$ cat config.mk
export PLATFORM = ihp-sg13g2
export DESIGN_NAME = dmem_arbiter_flat
export DESIGN_NICKNAME = d
export VERILOG_FILES = /design/src/rtl/dmem_arbiter_if.sv /design/src/rtl/dmem_arbiter.sv /design/src/flat_wrapper.sv
export SDC_FILE = /design/constraint.sdc
export NUM_CORES = 1
export LEC_CHECK = 0
export ABC_AREA = 1
export BUFFER_PORTS_ARGS = -buffer_cell sg13g2_buf_2
export CAP_MARGIN = 20
export CORE_MARGIN = 25
export CORE_UTILIZATION = 51
export CTS_BUF_LIST = sg13g2_buf_8
export CTS_CLUSTER_DIAMETER = 80
export DETAILED_ROUTE_END_ITERATION = 10
export PLACE_DENSITY = 0.95
export SLEW_MARGIN = 20
export SYNTH_ARGS = -nofsm -noshare
export SYNTH_HDL_FRONTEND = slang
export SYNTH_SLANG_ARGS = --single-unit
$ cat constraint.sdc
create_clock -name clk -period 4.9 [get_ports clk]
set_input_delay 0.98 -clock clk [delete_from_list [all_inputs] [get_ports clk]]
set_output_delay 0.98 -clock clk [all_outputs]
set_load 0.1 [all_outputs]
$ cat src/rtl/dmem_arbiter_if.sv
// ============================================================================
//  Module      : dmem_arbiter_if
//  Description : Bus bundle for the two-requester data-memory arbiter:
//                two request/response channels plus the memory-side port.
//  Revision    : 1.0 - initial release
// ============================================================================
`default_nettype none

interface dmem_arbiter_if;
   // requester 0 (CPU load/store path)
   logic        req0_valid;
   logic        req0_ready;
   logic [31:0] req0_addr;
   logic [31:0] req0_wdata;
   logic [3:0]  req0_we;
   logic        rsp0_valid;
   logic [31:0] rsp0_rdata;
   logic        rsp0_err;
   // requester 1 (DMA / debug master)
   logic        req1_valid;
   logic        req1_ready;
   logic [31:0] req1_addr;
   logic [31:0] req1_wdata;
   logic [3:0]  req1_we;
   logic        rsp1_valid;
   logic [31:0] rsp1_rdata;
   logic        rsp1_err;
   // data-memory port
   logic [31:0] mem_addr;
   logic [31:0] mem_wdata;
   logic [3:0]  mem_we;
   logic [31:0] mem_rdata;

   // arbiter side
   modport slave (
      input  req0_valid, req0_addr, req0_wdata, req0_we,
      input  req1_valid, req1_addr, req1_wdata, req1_we,
      input  mem_rdata,
      output req0_ready, rsp0_valid, rsp0_rdata, rsp0_err,
      output req1_ready, rsp1_valid, rsp1_rdata, rsp1_err,
      output mem_addr, mem_wdata, mem_we
   );

   // requesters + memory side
   modport master (
      output req0_valid, req0_addr, req0_wdata, req0_we,
      output req1_valid, req1_addr, req1_wdata, req1_we,
      output mem_rdata,
      input  req0_ready, rsp0_valid, rsp0_rdata, rsp0_err,
      input  req1_ready, rsp1_valid, rsp1_rdata, rsp1_err,
      input  mem_addr, mem_wdata, mem_we
   );
endinterface

`default_nettype wire

$ cat src/rtl/dmem_arbiter.sv
// ============================================================================
//  Module      : dmem_arbiter
//  Description : Shares one data-memory port between two requesters.
//                Accept -> one-cycle memory issue -> one-cycle response pulse.
//                Out-of-range word addresses are blocked and flagged.
//  Revision    : 1.0 - initial release
// ============================================================================
`default_nettype none

module dmem_arbiter #(
   parameter int unsigned MEM_SIZE   = 128,
   parameter int unsigned FIXED_PRIO = 0
) (
   input  wire logic       clk,
   input  wire logic       rst,
   dmem_arbiter_if.slave   bus
);

   typedef enum logic [1:0] {
      S_IDLE  = 2'd0,
      S_ISSUE = 2'd1,
      S_RESP  = 2'd2
   } state_t;

   // 33-bit compare so an address near 0xFFFFFFFF cannot wrap into range
   localparam logic [32:0] C_LIMIT = 33'(MEM_SIZE);

   state_t      state_q;
   logic        last_grant_q;
   logic [31:0] addr_q;
   logic [31:0] wdata_q;
   logic [3:0]  we_q;
   logic        err_q;
   logic        id_q;
   logic [31:0] rdata_q;
   logic        rsp_err_q;
   logic        rsp0_valid_q;
   logic        rsp1_valid_q;
   logic [3:0]  mem_we_q;

   logic        can_accept;
   logic        grant1;
   logic        ready0;
   logic        ready1;
   logic        handshake;
   logic [31:0] addr_d;
   logic [31:0] wdata_d;
   logic [3:0]  we_d;
   logic        err_d;

   // Grant selection and muxing of the winning request into the capture path
   always_comb begin
      can_accept = (state_q != S_ISSUE) && !rst;
      // requester 1 wins when alone, or on a tie when round-robin says it is its turn
      grant1     = bus.req1_valid &&
                   (!bus.req0_valid || ((FIXED_PRIO == 0) && !last_grant_q));
      ready0     = can_accept && bus.req0_valid && !grant1;
      ready1     = can_accept && grant1;
      handshake  = ready0 || ready1;
      addr_d     = grant1 ? bus.req1_addr  : bus.req0_addr;
      wdata_d    = grant1 ? bus.req1_wdata : bus.req0_wdata;
      we_d       = grant1 ? bus.req1_we    : bus.req0_we;
      err_d      = (({1'b0, addr_d[31:2], 2'b00} + 33'd3) >= C_LIMIT);
   end

   // Sequencer FSM: capture on accept, issue for one cycle, then pulse the response
   always_ff @(posedge clk or posedge rst) begin
      if (rst) begin
         state_q      <= S_IDLE;
         last_grant_q <= 1'b1;
         addr_q       <= 32'd0;
         wdata_q      <= 32'd0;
         we_q         <= 4'd0;
         err_q        <= 1'b0;
         id_q         <= 1'b0;
         rdata_q      <= 32'd0;
         rsp_err_q    <= 1'b0;
         rsp0_valid_q <= 1'b0;
         rsp1_valid_q <= 1'b0;
         mem_we_q     <= 4'd0;
      end else begin
         rsp0_valid_q <= 1'b0;
         rsp1_valid_q <= 1'b0;
         mem_we_q     <= 4'd0;
         case (state_q)
            S_IDLE, S_RESP: begin
               if (handshake) begin
                  addr_q       <= addr_d;
                  wdata_q      <= wdata_d;
                  we_q         <= we_d;
                  err_q        <= err_d;
                  id_q         <= grant1;
                  last_grant_q <= grant1;
                  // blocked accesses never reach the memory write strobes
                  mem_we_q     <= err_d ? 4'd0 : we_d;
                  state_q      <= S_ISSUE;
               end else begin
                  state_q      <= S_IDLE;
               end
            end
            S_ISSUE: begin
               // memory reads combinationally, so a write returns the pre-write word
               rdata_q      <= err_q ? 32'd0 : bus.mem_rdata;
               rsp_err_q    <= err_q;
               rsp0_valid_q <= !id_q;
               rsp1_valid_q <= id_q;
               state_q      <= S_RESP;
            end
            default: state_q <= S_IDLE;
         endcase
      end
   end

   assign bus.req0_ready = ready0;
   assign bus.req1_ready = ready1;
   assign bus.rsp0_valid = rsp0_valid_q;
   assign bus.rsp1_valid = rsp1_valid_q;
   assign bus.rsp0_rdata = rdata_q;
   assign bus.rsp1_rdata = rdata_q;
   assign bus.rsp0_err   = rsp_err_q;
   assign bus.rsp1_err   = rsp_err_q;
   assign bus.mem_addr   = {addr_q[31:2], 2'b00};
   assign bus.mem_wdata  = wdata_q;
   assign bus.mem_we     = mem_we_q;

endmodule

`default_nettype wire

$ cat src/flat_wrapper.sv
// flat-port wrapper written by rule: the top's interface ports become plain ports
module dmem_arbiter_flat 
#(
   parameter int unsigned MEM_SIZE   = 128,
   parameter int unsigned FIXED_PRIO = 0
)
  (clk, rst, bus_req0_valid, bus_req0_addr, bus_req0_wdata, bus_req0_we, bus_req1_valid, bus_req1_addr, bus_req1_wdata, bus_req1_we, bus_mem_rdata, bus_req0_ready, bus_rsp0_valid, bus_rsp0_rdata, bus_rsp0_err, bus_req1_ready, bus_rsp1_valid, bus_rsp1_rdata, bus_rsp1_err, bus_mem_addr, bus_mem_wdata, bus_mem_we);
  dmem_arbiter_if bus_i ();
  input  wire logic clk;
  input  wire logic rst;
  input wire logic [$bits(bus_i.req0_valid)-1:0] bus_req0_valid;
  input wire logic [$bits(bus_i.req0_addr)-1:0] bus_req0_addr;
  input wire logic [$bits(bus_i.req0_wdata)-1:0] bus_req0_wdata;
  input wire logic [$bits(bus_i.req0_we)-1:0] bus_req0_we;
  input wire logic [$bits(bus_i.req1_valid)-1:0] bus_req1_valid;
  input wire logic [$bits(bus_i.req1_addr)-1:0] bus_req1_addr;
  input wire logic [$bits(bus_i.req1_wdata)-1:0] bus_req1_wdata;
  input wire logic [$bits(bus_i.req1_we)-1:0] bus_req1_we;
  input wire logic [$bits(bus_i.mem_rdata)-1:0] bus_mem_rdata;
  output wire logic [$bits(bus_i.req0_ready)-1:0] bus_req0_ready;
  output wire logic [$bits(bus_i.rsp0_valid)-1:0] bus_rsp0_valid;
  output wire logic [$bits(bus_i.rsp0_rdata)-1:0] bus_rsp0_rdata;
  output wire logic [$bits(bus_i.rsp0_err)-1:0] bus_rsp0_err;
  output wire logic [$bits(bus_i.req1_ready)-1:0] bus_req1_ready;
  output wire logic [$bits(bus_i.rsp1_valid)-1:0] bus_rsp1_valid;
  output wire logic [$bits(bus_i.rsp1_rdata)-1:0] bus_rsp1_rdata;
  output wire logic [$bits(bus_i.rsp1_err)-1:0] bus_rsp1_err;
  output wire logic [$bits(bus_i.mem_addr)-1:0] bus_mem_addr;
  output wire logic [$bits(bus_i.mem_wdata)-1:0] bus_mem_wdata;
  output wire logic [$bits(bus_i.mem_we)-1:0] bus_mem_we;
  assign bus_i.req0_valid = bus_req0_valid;
  assign bus_i.req0_addr = bus_req0_addr;
  assign bus_i.req0_wdata = bus_req0_wdata;
  assign bus_i.req0_we = bus_req0_we;
  assign bus_i.req1_valid = bus_req1_valid;
  assign bus_i.req1_addr = bus_req1_addr;
  assign bus_i.req1_wdata = bus_req1_wdata;
  assign bus_i.req1_we = bus_req1_we;
  assign bus_i.mem_rdata = bus_mem_rdata;
  assign bus_req0_ready = bus_i.req0_ready;
  assign bus_rsp0_valid = bus_i.rsp0_valid;
  assign bus_rsp0_rdata = bus_i.rsp0_rdata;
  assign bus_rsp0_err = bus_i.rsp0_err;
  assign bus_req1_ready = bus_i.req1_ready;
  assign bus_rsp1_valid = bus_i.rsp1_valid;
  assign bus_rsp1_rdata = bus_i.rsp1_rdata;
  assign bus_rsp1_err = bus_i.rsp1_err;
  assign bus_mem_addr = bus_i.mem_addr;
  assign bus_mem_wdata = bus_i.mem_wdata;
  assign bus_mem_we = bus_i.mem_we;
  dmem_arbiter #(.MEM_SIZE(MEM_SIZE), .FIXED_PRIO(FIXED_PRIO)) u_core (.clk(clk), .rst(rst), .bus(bus_i));
endmodule
# Word level (Yosys, flattened, before mapping)
# Cells that the tools add are included.
# Widths: inputs -> output; s select.
# word_totals
out_inout_bits	138
regBits	108
wordCells	42
input_bits	172
# op_classes
n_lt_le_gt_ge	1
add_sub_neg	1
n_eq_ne	3
muxes	11
n_reduce_logical	15
# ops
operator	count
$mux 32	3
$add 32x2->33 const B	1
$ge 33x8->1 const B	1
$mux 4	4
$logic_and 1x1->1	5
$logic_not 1->1	5
$pmux 2 s2	1
$mux 1	3
$eq 2x1->1 const B	1
$eq 2x2->1 const B	1
$logic_not 2->1	1
$logic_or 1x1->1	2
$ne 2x1->1 const B	1
$reduce_and 2->1	1
$reduce_or 2->1	1

# Longest topological paths before layout
# Gate-level depths: netlist (run 1).
# depth
word_depth	9
depth_mapped	13
mapped_depth_nobuf	11

# Worst setup path before layout (run 1)
# OpenSTA, ideal clock, no wires.
# synth_timing
kind	input to output
from	input port rst
to	output port bus_req0_ready
arrival_ns	3.835
setup_slack_ns	0.085
path_buffers	0
required_time_ns	3.920
stages	3
cell_sequence	inv_1 -> nand2_1 -> nor3_1
# synth_between
elab_chain_cells	4
# synth_lines
element	line	text
from (decl)	flat_wrapper.sv:10	input wire logic rst;
$logic_not 1->1	dmem_arbiter.sv:53	can_accept = (state_q != S_ISSUE) && !rst;
$logic_and 1x1->1	dmem_arbiter.sv:53	
$logic_and 1x1->1 (2 in a row)	dmem_arbiter.sv:57	ready0 = can_accept && bus.req0_valid && !grant1;
to (decl)	flat_wrapper.sv:20	output wire logic [$bits(bus_i.req0_ready)-1:0] bus_req0_ready;
# Every way passes these cells.

# Worst setup path in the final report (run 1)
# Same ends and word-level chain as after synthesis.

==> results of run 1 <==
==> power by group through the flow <==
stage | Combinational (mW) | Sequential (mW) | Clock [mW]
5_1_grt | 1.44 | 1.60 | 0.501
3_5_place_dp | 1.38 | 1.59 | 0
2_1_floorplan | 0.268 | 2.38 | 0
3_3_place_gp | 1.36 | 1.59 | 0
6_report | 1.38 | 1.58 | 0.459
4_1_cts | 1.38 | 1.58 | 0.468
==> logic make-up (layout without fill, tap and decap cells) <==
kind of cell	Yosys count	in the layout	share of synthesized area [%]
compound gates	132	132	13.4
buf+inv	152	473	11.9
flops	106	106	54.8
mux	8	8	1.53
other cells	1	2	0.0766
simple gates	216	216	18.3
==> stage by stage <==
stage,total power [mW],instances,worst slack (ns),utilization (%),instance area [um2]
floorplan,2.65,616,0.0847,-,9490
global placement,2.95,914,2.13,67.0,12000
detailed placement,2.97,914,2.06,67.0,12000
CTS,3.43,937,2.11,69.4,12500
global route,3.54,937,2.04,69.4,12500
finish,3.42,937,2.12,69.4,12500
==> cell type report <==
| cell class | count | area share (%) |
|---|---|---|
| multi-input cells | 356 | 25.2 |
| clock buffers | 17 | 3.22 |
| tie cells | 2 | 0.116 |
| repair buffers | 366 | 25.7 |
| inverters | 84 | 3.81 |
| clock inverters | 6 | 0.262 |
| flip-flops and latches | 106 | 41.6 |
==> worst max-delay path by stage <==
stage                         startpoint                      end  slack, ns
after floorplan                      rst           bus_req0_ready       0.08
after global placement    bus_req1_valid         u_core.addr_q[4]       2.13
after detailed placement  bus_req1_valid  u_core.bus.mem_wdata[4]       2.06
after CTS                            rst           bus_req0_ready       2.11
after global routing                 rst           bus_req0_ready       2.04
final                                rst           bus_req0_ready       2.12
==> cell usage after synthesis (all sizes together) <==
library cell,n
nor2b,6
dfrbpq,106
a22oi,37
mux2,8
inv,84
buf,68
tielo,1
nor3,5
o21ai,88
nand3b,5
nand2,129
nor2,26
nand3,19
a21oi,7
nand2b,26
==> per-layer routing <==
metal   share of wire [%]  track usage [%]  vias to the layer above
Metal1                  -                -                     2657
Metal2                 51             25.3                     2379
Metal3                 47             16.8                      141
Metal4                2.2           0.0914                        2
Metal5              0.018                0                        -
==> worst reg2reg max path: cells and delay by family (launching register included) <==
family	cells	stage delay (ns)
AOI/OAI and AO/OA	2	0.15
DFF	1	0.19
buffers and inverters	6	0.83
and+or+nand+nor	4	0.50
==> registers in the layout, indices dropped and copies added (netlist names), 2 cells and up <==
| name | count |
|---|---|
| u_core.bus.mem_wdata | 32 |
| u_core.bus.rsp0_rdata | 32 |
| u_core.addr_q | 30 |
| u_core.bus.mem_we | 4 |
| u_core.state_q | 2 |
==> results.yml, run 1 <==
worst_setup_path:
  slowest_stage: "buf_2"
  cp_cell_sequence: "buf_2 -> inv_1 -> nand2_1 -> nor3_1 -> buf_2"
  startpoint_type: "primary input"
  r2r_cells: 12
  r2r_slack_ns: 3.10
  arrival_ns: 1.80
  path_depth: 5
  critPathKind: "primary input to output pin"
  cp-end-kind: "output pin"
  crit_family: "buffers and inverters"
  path_buf_inv: 3
  worstPathRequired_ns: 3.92
  worstPathMaxFanout: 8
  rr_startpoint: "u_core.last_grant_q"
  cpMostUsedCell: "buf_2"
  r2r_end: "u_core.addr_q[20]"
  slowest_delay_ns: 0.27
sta:
  whs_ns: 0.257
  fmax_ghz: 0.359
  drv_slew: 0
  hold_violations: 0
  min_period_ns: 2.78
  slew_headroom_pct: 89.9
  timing.final.crit_share_pct: 56.8
  setup_violations: 0
  fin_tns_setup_ns: 0
  clock_skew_ns: 0.00379
  rsz0062_at_grt: "no"
  drv_fanout: 1
  worst_pin_slew_ns: 0.252
floorplanning:
  fp.dieW_um: 186
  tap_cells: 0
  initial_core_util_pct: 52.7
  die_h_um: 186
  core_area_um2: 18000
  ios: 310
  fp-row-count: 35
  dieArea_um2: 34700
clock_tree:
  clkLatencyLatePin_ns: 0.23
  cts_resized: 0
  clock_path_buffers: 2
  cts.sinks: 106
  hold_buffers: 0
  postCtsSetupBuffers: 0
  cts_tree: "built"
  clkTransAtPathRegs_ns: 0.03
  cts_made_buffers: 17
  root_buffer: "buf_8"
  htree_levels: 4
layout:
  regArea_um2: 5190
  drive_above_1_share_pct: 35.6
  fill_cells: 856
  nets: 1105
  layout_commonest_cell: "buf_2"
  final_cell_mix: "buf_2, nand2_1, dfrbpq_1"
  multi_input_area_um2: 3150
  area_delta_synth_final_pct: 31.5
  antennaDiodeCount: 0
synthesis:
  synth.avg_cell_area_um2: 15.4
  yosysTopAreaCellShare_pct: 54.8
  ys_warn_count: 1
  syn-cell-area_um2: 9480
  synth_cell_type_count: 24
  synth_area_leaders: "dfrbpq_1, nand2_1, o21ai_1"
  seq_area_frac_synth_pct: 54.8
  synthCells: 615
  synth_top_area_cell: "dfrbpq_1"
  yosys_register_bits: 106
drt:
  dr_wl_metal3_mm: 12.9
  wl_metal4_um: 600
  drt_first_pass_iters: 5
  initialDrtViolationCount: 467
  wl_mm: 27.7
  vias: 5179
  postRouteAntennaNets: 0
  wire_per_inst_um: 29.5
  vias_per_cell: 5.53
  routedLengthmetal2_mm: 14.1
  drc_errors: 0
power_and_ir_drop:
  clkPwrFrac_pct: 13.4
  power_density_nw_per_um2: 275
  peakVddDrop_mv: 5.02
  p_leak_nw: 432
  pwr-share-comb_pct: 40.3
  p_sw_share_pct: 40.6
  pwr-share-seq_pct: 46.3
  intPower_mw: 2.03
  switchingPower_mw: 1.39
run_status:
  violations: "max-fanout violations"
  status: "finished, violations left"
placed_design:
  gp_congestion: 0.611
  dpl.hpwl_mm: 23.7
  place.port_buffers: 303
global_routing:
  grt_max_degree: 17
  grt_usage_pct: 10.3
  grt_pass1_vias: 5202
  grt_overflow: 0
  antenna_found_initial: 0
  grt_pass1_wl_mm: 39.3
min_path:
  min_path_type: "register to register"
  hold_depth: 1
  hold_path_startpoint: "u_core.id_q"
  whs_endpoint: "u_core.bus.rsp0_valid"
job:
  max_cap_viol_count: 0
Power figures use the tool's default switching activity.
==> run 2, diff against run 1 <==
CORE_UTILIZATION = 43   (was 51)
PLACE_DENSITY = 0.86   (was 0.95)
clock period = 2.4 ns   (was 4.9 ns; I/O delays follow)
==> results.yml, run 2 (synthesized netlist as in run 1, its figures left out) <==
sta:
  rsz0062_at_grt: "no"
  fmax_ghz: 0.542
  slew_headroom_pct: 87.0
  drv_slew: 0
  min_period_ns: 1.85
  timing.final.crit_share_pct: 76.9
  fin_tns_setup_ns: 0
  clock_skew_ns: 0.00460
  hold_violations: 0
  worst_pin_slew_ns: 0.326
  drv_fanout: 1
  worst_slack_ns: 0.554
  setup_violations: 0
  whs_ns: 0.247
clock_tree:
  hold_buffers: 0
  cts_resized: 0
  cts_made_buffers: 17
  clkLatencyLatePin_ns: 0.22
  postCtsSetupBuffers: 0
  htree_levels: 4
  cts.sinks: 106
  clkTransAtPathRegs_ns: 0.03
  root_buffer: "buf_8"
  cts_tree: "built"
  clock_path_buffers: 2
global_routing:
  antenna_found_initial: 0
  grt_pass1_vias: 5076
  grt_overflow: 0
  grt_pass1_wl_mm: 38.6
  grt_max_degree: 17
  grt_usage_pct: 8.86
min_path:
  hold_path_startpoint: "u_core.id_q"
  min_path_type: "register to register"
drt:
  vias: 5012
  wl_mm: 27.1
  postRouteAntennaNets: 0
  drc_errors: 0
  initialDrtViolationCount: 276
  drt_first_pass_iters: 4
  wire_per_inst_um: 28.9
  vias_per_cell: 5.34
worst_setup_path:
  startpoint_type: "primary input"
  cp-end-kind: "register"
  critPathKind: "primary input to register"
  arrival_ns: 1.93
  worstPathRequired_ns: 2.48
  worstPathMaxFanout: 8
  rr_startpoint: "u_core.last_grant_q"
  setup.worst_path.start: "bus_req0_valid"
power_and_ir_drop:
  p_leak_nw: 629
  finalPower_mw: 6.98
  power_density_nw_per_um2: 559
  peakVddDrop_mv: 11.8
floorplanning:
  die_h_um: 198
  core_area_um2: 21200
  tap_cells: 0
  fp-row-count: 38
  ios: 310
  fp.dieW_um: 198
  initial_core_util_pct: 44.6
  dieArea_um2: 39400
layout:
  layout_commonest_cell: "buf_2"
  nets: 1106
  area_delta_synth_final_pct: 31.8
  antennaDiodeCount: 0
  final_cell_mix: "buf_2, nand2_1, dfrbpq_1"
  stdcell_area_um2: 12500
  drive_above_1_share_pct: 35.9
  final_util_pct: 58.8
  instances_no_fill: 938
placed_design:
  dpl_cell_area_um2: 12100
  dp_cells: 915
  place.port_buffers: 303
  pre_cts_slack_ns: 0.344
  gp_congestion: 0.629
  dpl.hpwl_mm: 23.6
run_status:
  violations: "max-fanout violations"
  status: "finished, violations left"
job:
  max_cap_viol_count: 0
-- run 2: cell types whose count changed in the layout (fill, tap and decap cells not counted) --
cell and change:
inv_4 +1, inv_1 -1, buf_2 +1, nor3_2 +1
nor3_1 -1
-- run 2: cell type report --
class	count	area, um2
clock buffers	17	401
clock inverters	6	32.7
fillers	1144	8750
inverters	84	481
multi-input cells	356	3150
flip-flops and latches	106	5190
tie cells	2	14.5
repair buffers	367	3220
-- run 2: worst max-delay path, cell delays in order --
cell      delay [ns]
buf_2           0.08
nand2_2         0.10
nand2_1         0.16
buf_1           0.18
buf_1           0.17
buf_1           0.16
nand2b_1        0.08
nand2_1         0.07
nand2_1         0.06
nor2_1          0.09
nand3_1         0.17
nor3_1          0.13
-- run 2: final timing paths --
| kind | to | slack, ns | cells after the start |
|---|---|---|---|
| setup / recovery | u_core.bus.mem_we[0] | 0.55 | 12 |
| hold / removal | u_core.bus.rsp0_valid | 0.25 | 1 |
| setup reg to reg | u_core.bus.mem_we[0] | 0.69 | 12 |
| hold reg to reg | u_core.bus.rsp0_valid | 0.25 | 1 |
| max in group asynchronous | u_core.addr_q[13] | 1.02 | 6 |
| min in group asynchronous | u_core.bus.rsp1_valid | 0.68 | 3 |
-- run 2: routing by layer --
| layer | wire length, um | share of wire [%] | up-vias | GRT usage [%] |
|---|---|---|---|---|
| Metal5 | 0 | 0 | - | 0 |
| Metal4 | 784 | 2.9 | 0 | 0.158 |
| Metal3 | 11800 | 44 | 106 | 14.0 |
| Metal2 | 14500 | 54 | 2248 | 22.2 |
| Metal1 | - | - | 2658 | - |
-- run 2: power by group --
part	switching (mW)	internal [mW]
combinational	2.25	0.568
clock	0.411	0.524
sequential	0.171	3.06
total	2.83	4.15
==> run 3, diff against run 2 <==
clock period = 1.62 ns   (was 2.4 ns; I/O delays follow)
==> results.yml, run 3 (synthesized netlist as in run 1, its figures left out) <==
floorplanning:
  core_area_um2: 21200
  initial_core_util_pct: 44.6
  fp.dieW_um: 198
  die_h_um: 198
  tap_cells: 0
  ios: 310
  dieArea_um2: 39400
  fp-row-count: 38
run_status:
  violations: "max-fanout violations"
  status: "finished, violations left"
drt:
  wl_mm: 27.7
  drt_first_pass_iters: 5
  wire_per_inst_um: 29.3
  routedLengthmetal2_mm: 14.6
  vias_per_cell: 5.44
  wl_metal4_um: 932
  drc_errors: 0
  initialDrtViolationCount: 284
  postRouteAntennaNets: 0
  dr_wl_metal3_mm: 12.2
  vias: 5145
sta:
  min_period_ns: 1.40
  worst_pin_slew_ns: 0.244
  fmax_ghz: 0.716
  setup_violations: 0
  fin_tns_setup_ns: 0
  timing.final.crit_share_pct: 86.2
  drv_fanout: 1
  rsz0062_at_grt: "no"
  drv_slew: 0
  hold_violations: 0
  clock_skew_ns: 0.00575
  slew_headroom_pct: 90.3
layout:
  area_delta_synth_final_pct: 34.0
  layout_commonest_cell: "buf_2"
  antennaDiodeCount: 0
  drive_above_1_share_pct: 36.9
  final_util_pct: 59.8
  final_cell_mix: "buf_2, nand2_1, dfrbpq_1"
  nets: 1113
clock_tree:
  clock_path_buffers: 2
  clkLatencyLatePin_ns: 0.23
  cts_made_buffers: 17
  cts.sinks: 106
  clkTransAtPathRegs_ns: 0.04
  cts_tree: "built"
  postCtsSetupBuffers: 0
  hold_buffers: 0
  cts_resized: 0
  root_buffer: "buf_8"
  htree_levels: 4
placed_design:
  dpl.hpwl_mm: 23.8
  place.port_buffers: 303
  gp_congestion: 0.608
global_routing:
  grt_pass1_wl_mm: 39.6
  antenna_found_initial: 0
  grt_overflow: 0
  grt_usage_pct: 9.15
  grt_max_degree: 17
  grt_pass1_vias: 5268
job:
  max_cap_viol_count: 0
min_path:
  min_path_type: "register to register"
worst_setup_path:
  worstPathRequired_ns: 1.71
  critPathKind: "register to register"
  startpoint_type: "register"
  slowest_stage: "nand3_1"
  cp_cell_sequence: "inv_4 -> nand2_2 -> nand2_1 -> buf_8 -> buf_2 -> nand2b_1 -> nand2_1 -> nand2_1 -> nor2b_1 -> nand3_1 -> nor3_1"
  cp-end-kind: "register"
  cpMostUsedCell: "nand2_1"
  worstPathMaxFanout: 8
  arrival_ns: 1.49
  slowest_delay_ns: 0.22
power_and_ir_drop:
  power_density_nw_per_um2: 818
  peakVddDrop_mv: 29.6
  p_leak_nw: 620
-- run 3: final timing paths --
check                      cells past startpoint  slack, ns                     to                start
max                                           11       0.22   u_core.bus.mem_we[0]  u_core.last_grant_q
min reg2reg                                    1       0.24  u_core.bus.rsp0_valid          u_core.id_q
min in group asynchronous                      3       0.47            u_core.id_q                  rst
max in group asynchronous                      5       0.57   u_core.bus.mem_we[0]                  rst
min                                            1       0.24  u_core.bus.rsp0_valid          u_core.id_q
max reg2reg                                   11       0.22   u_core.bus.mem_we[0]  u_core.last_grant_q
-- run 3: final cells by class --
type / instances / area, um2
clock buffers: 17 / 401
clock inverters: 6 / 32.7
fillers: 1135 / 8540
inverters: 84 / 488
multi-input cells: 356 / 3160
flip-flops and latches: 106 / 5190
tie cells: 2 / 14.5
repair buffers: 374 / 3410
-- run 3: critical path, delay by kind of cell, from the launching register on --
family                 cells  cell delay (ns)
and+or+nand+nor            8             0.81
buffers and inverters      3             0.25
DFF                        1             0.19
-- run 3: through the flow --
step           instance area (um2)  std cells  total power, mW  hold WS, ns  setup slack (ns)
2_1_floorplan                 9510        616             8.00        0.232            0.0620
3_3_place_gp                 12300        922             9.00        0.244             0.112
3_5_place_dp                 12300        922             9.06        0.243            0.0298
4_1_cts                      12700        945             10.5        0.240             0.225
5_1_grt                      12700        945             10.8        0.223            0.0615
6_report                     12700        945             10.4        0.244             0.223
-- run 3: per-layer routing --
layer | vias to the layer above | global-route usage (%) | share of wire (%)
Metal1 | 2669 | - | -
Metal2 | 2344 | 22.9 | 53
Metal3 | 132 | 14.3 | 44
Metal4 | 0 | 0.405 | 3.4
Metal5 | - | 0 | 0
-- run 3: where the power goes --
group	switching [mW]	internal, mW
logic	3.33	0.887
registers	0.250	4.53
clock network	0.609	0.776
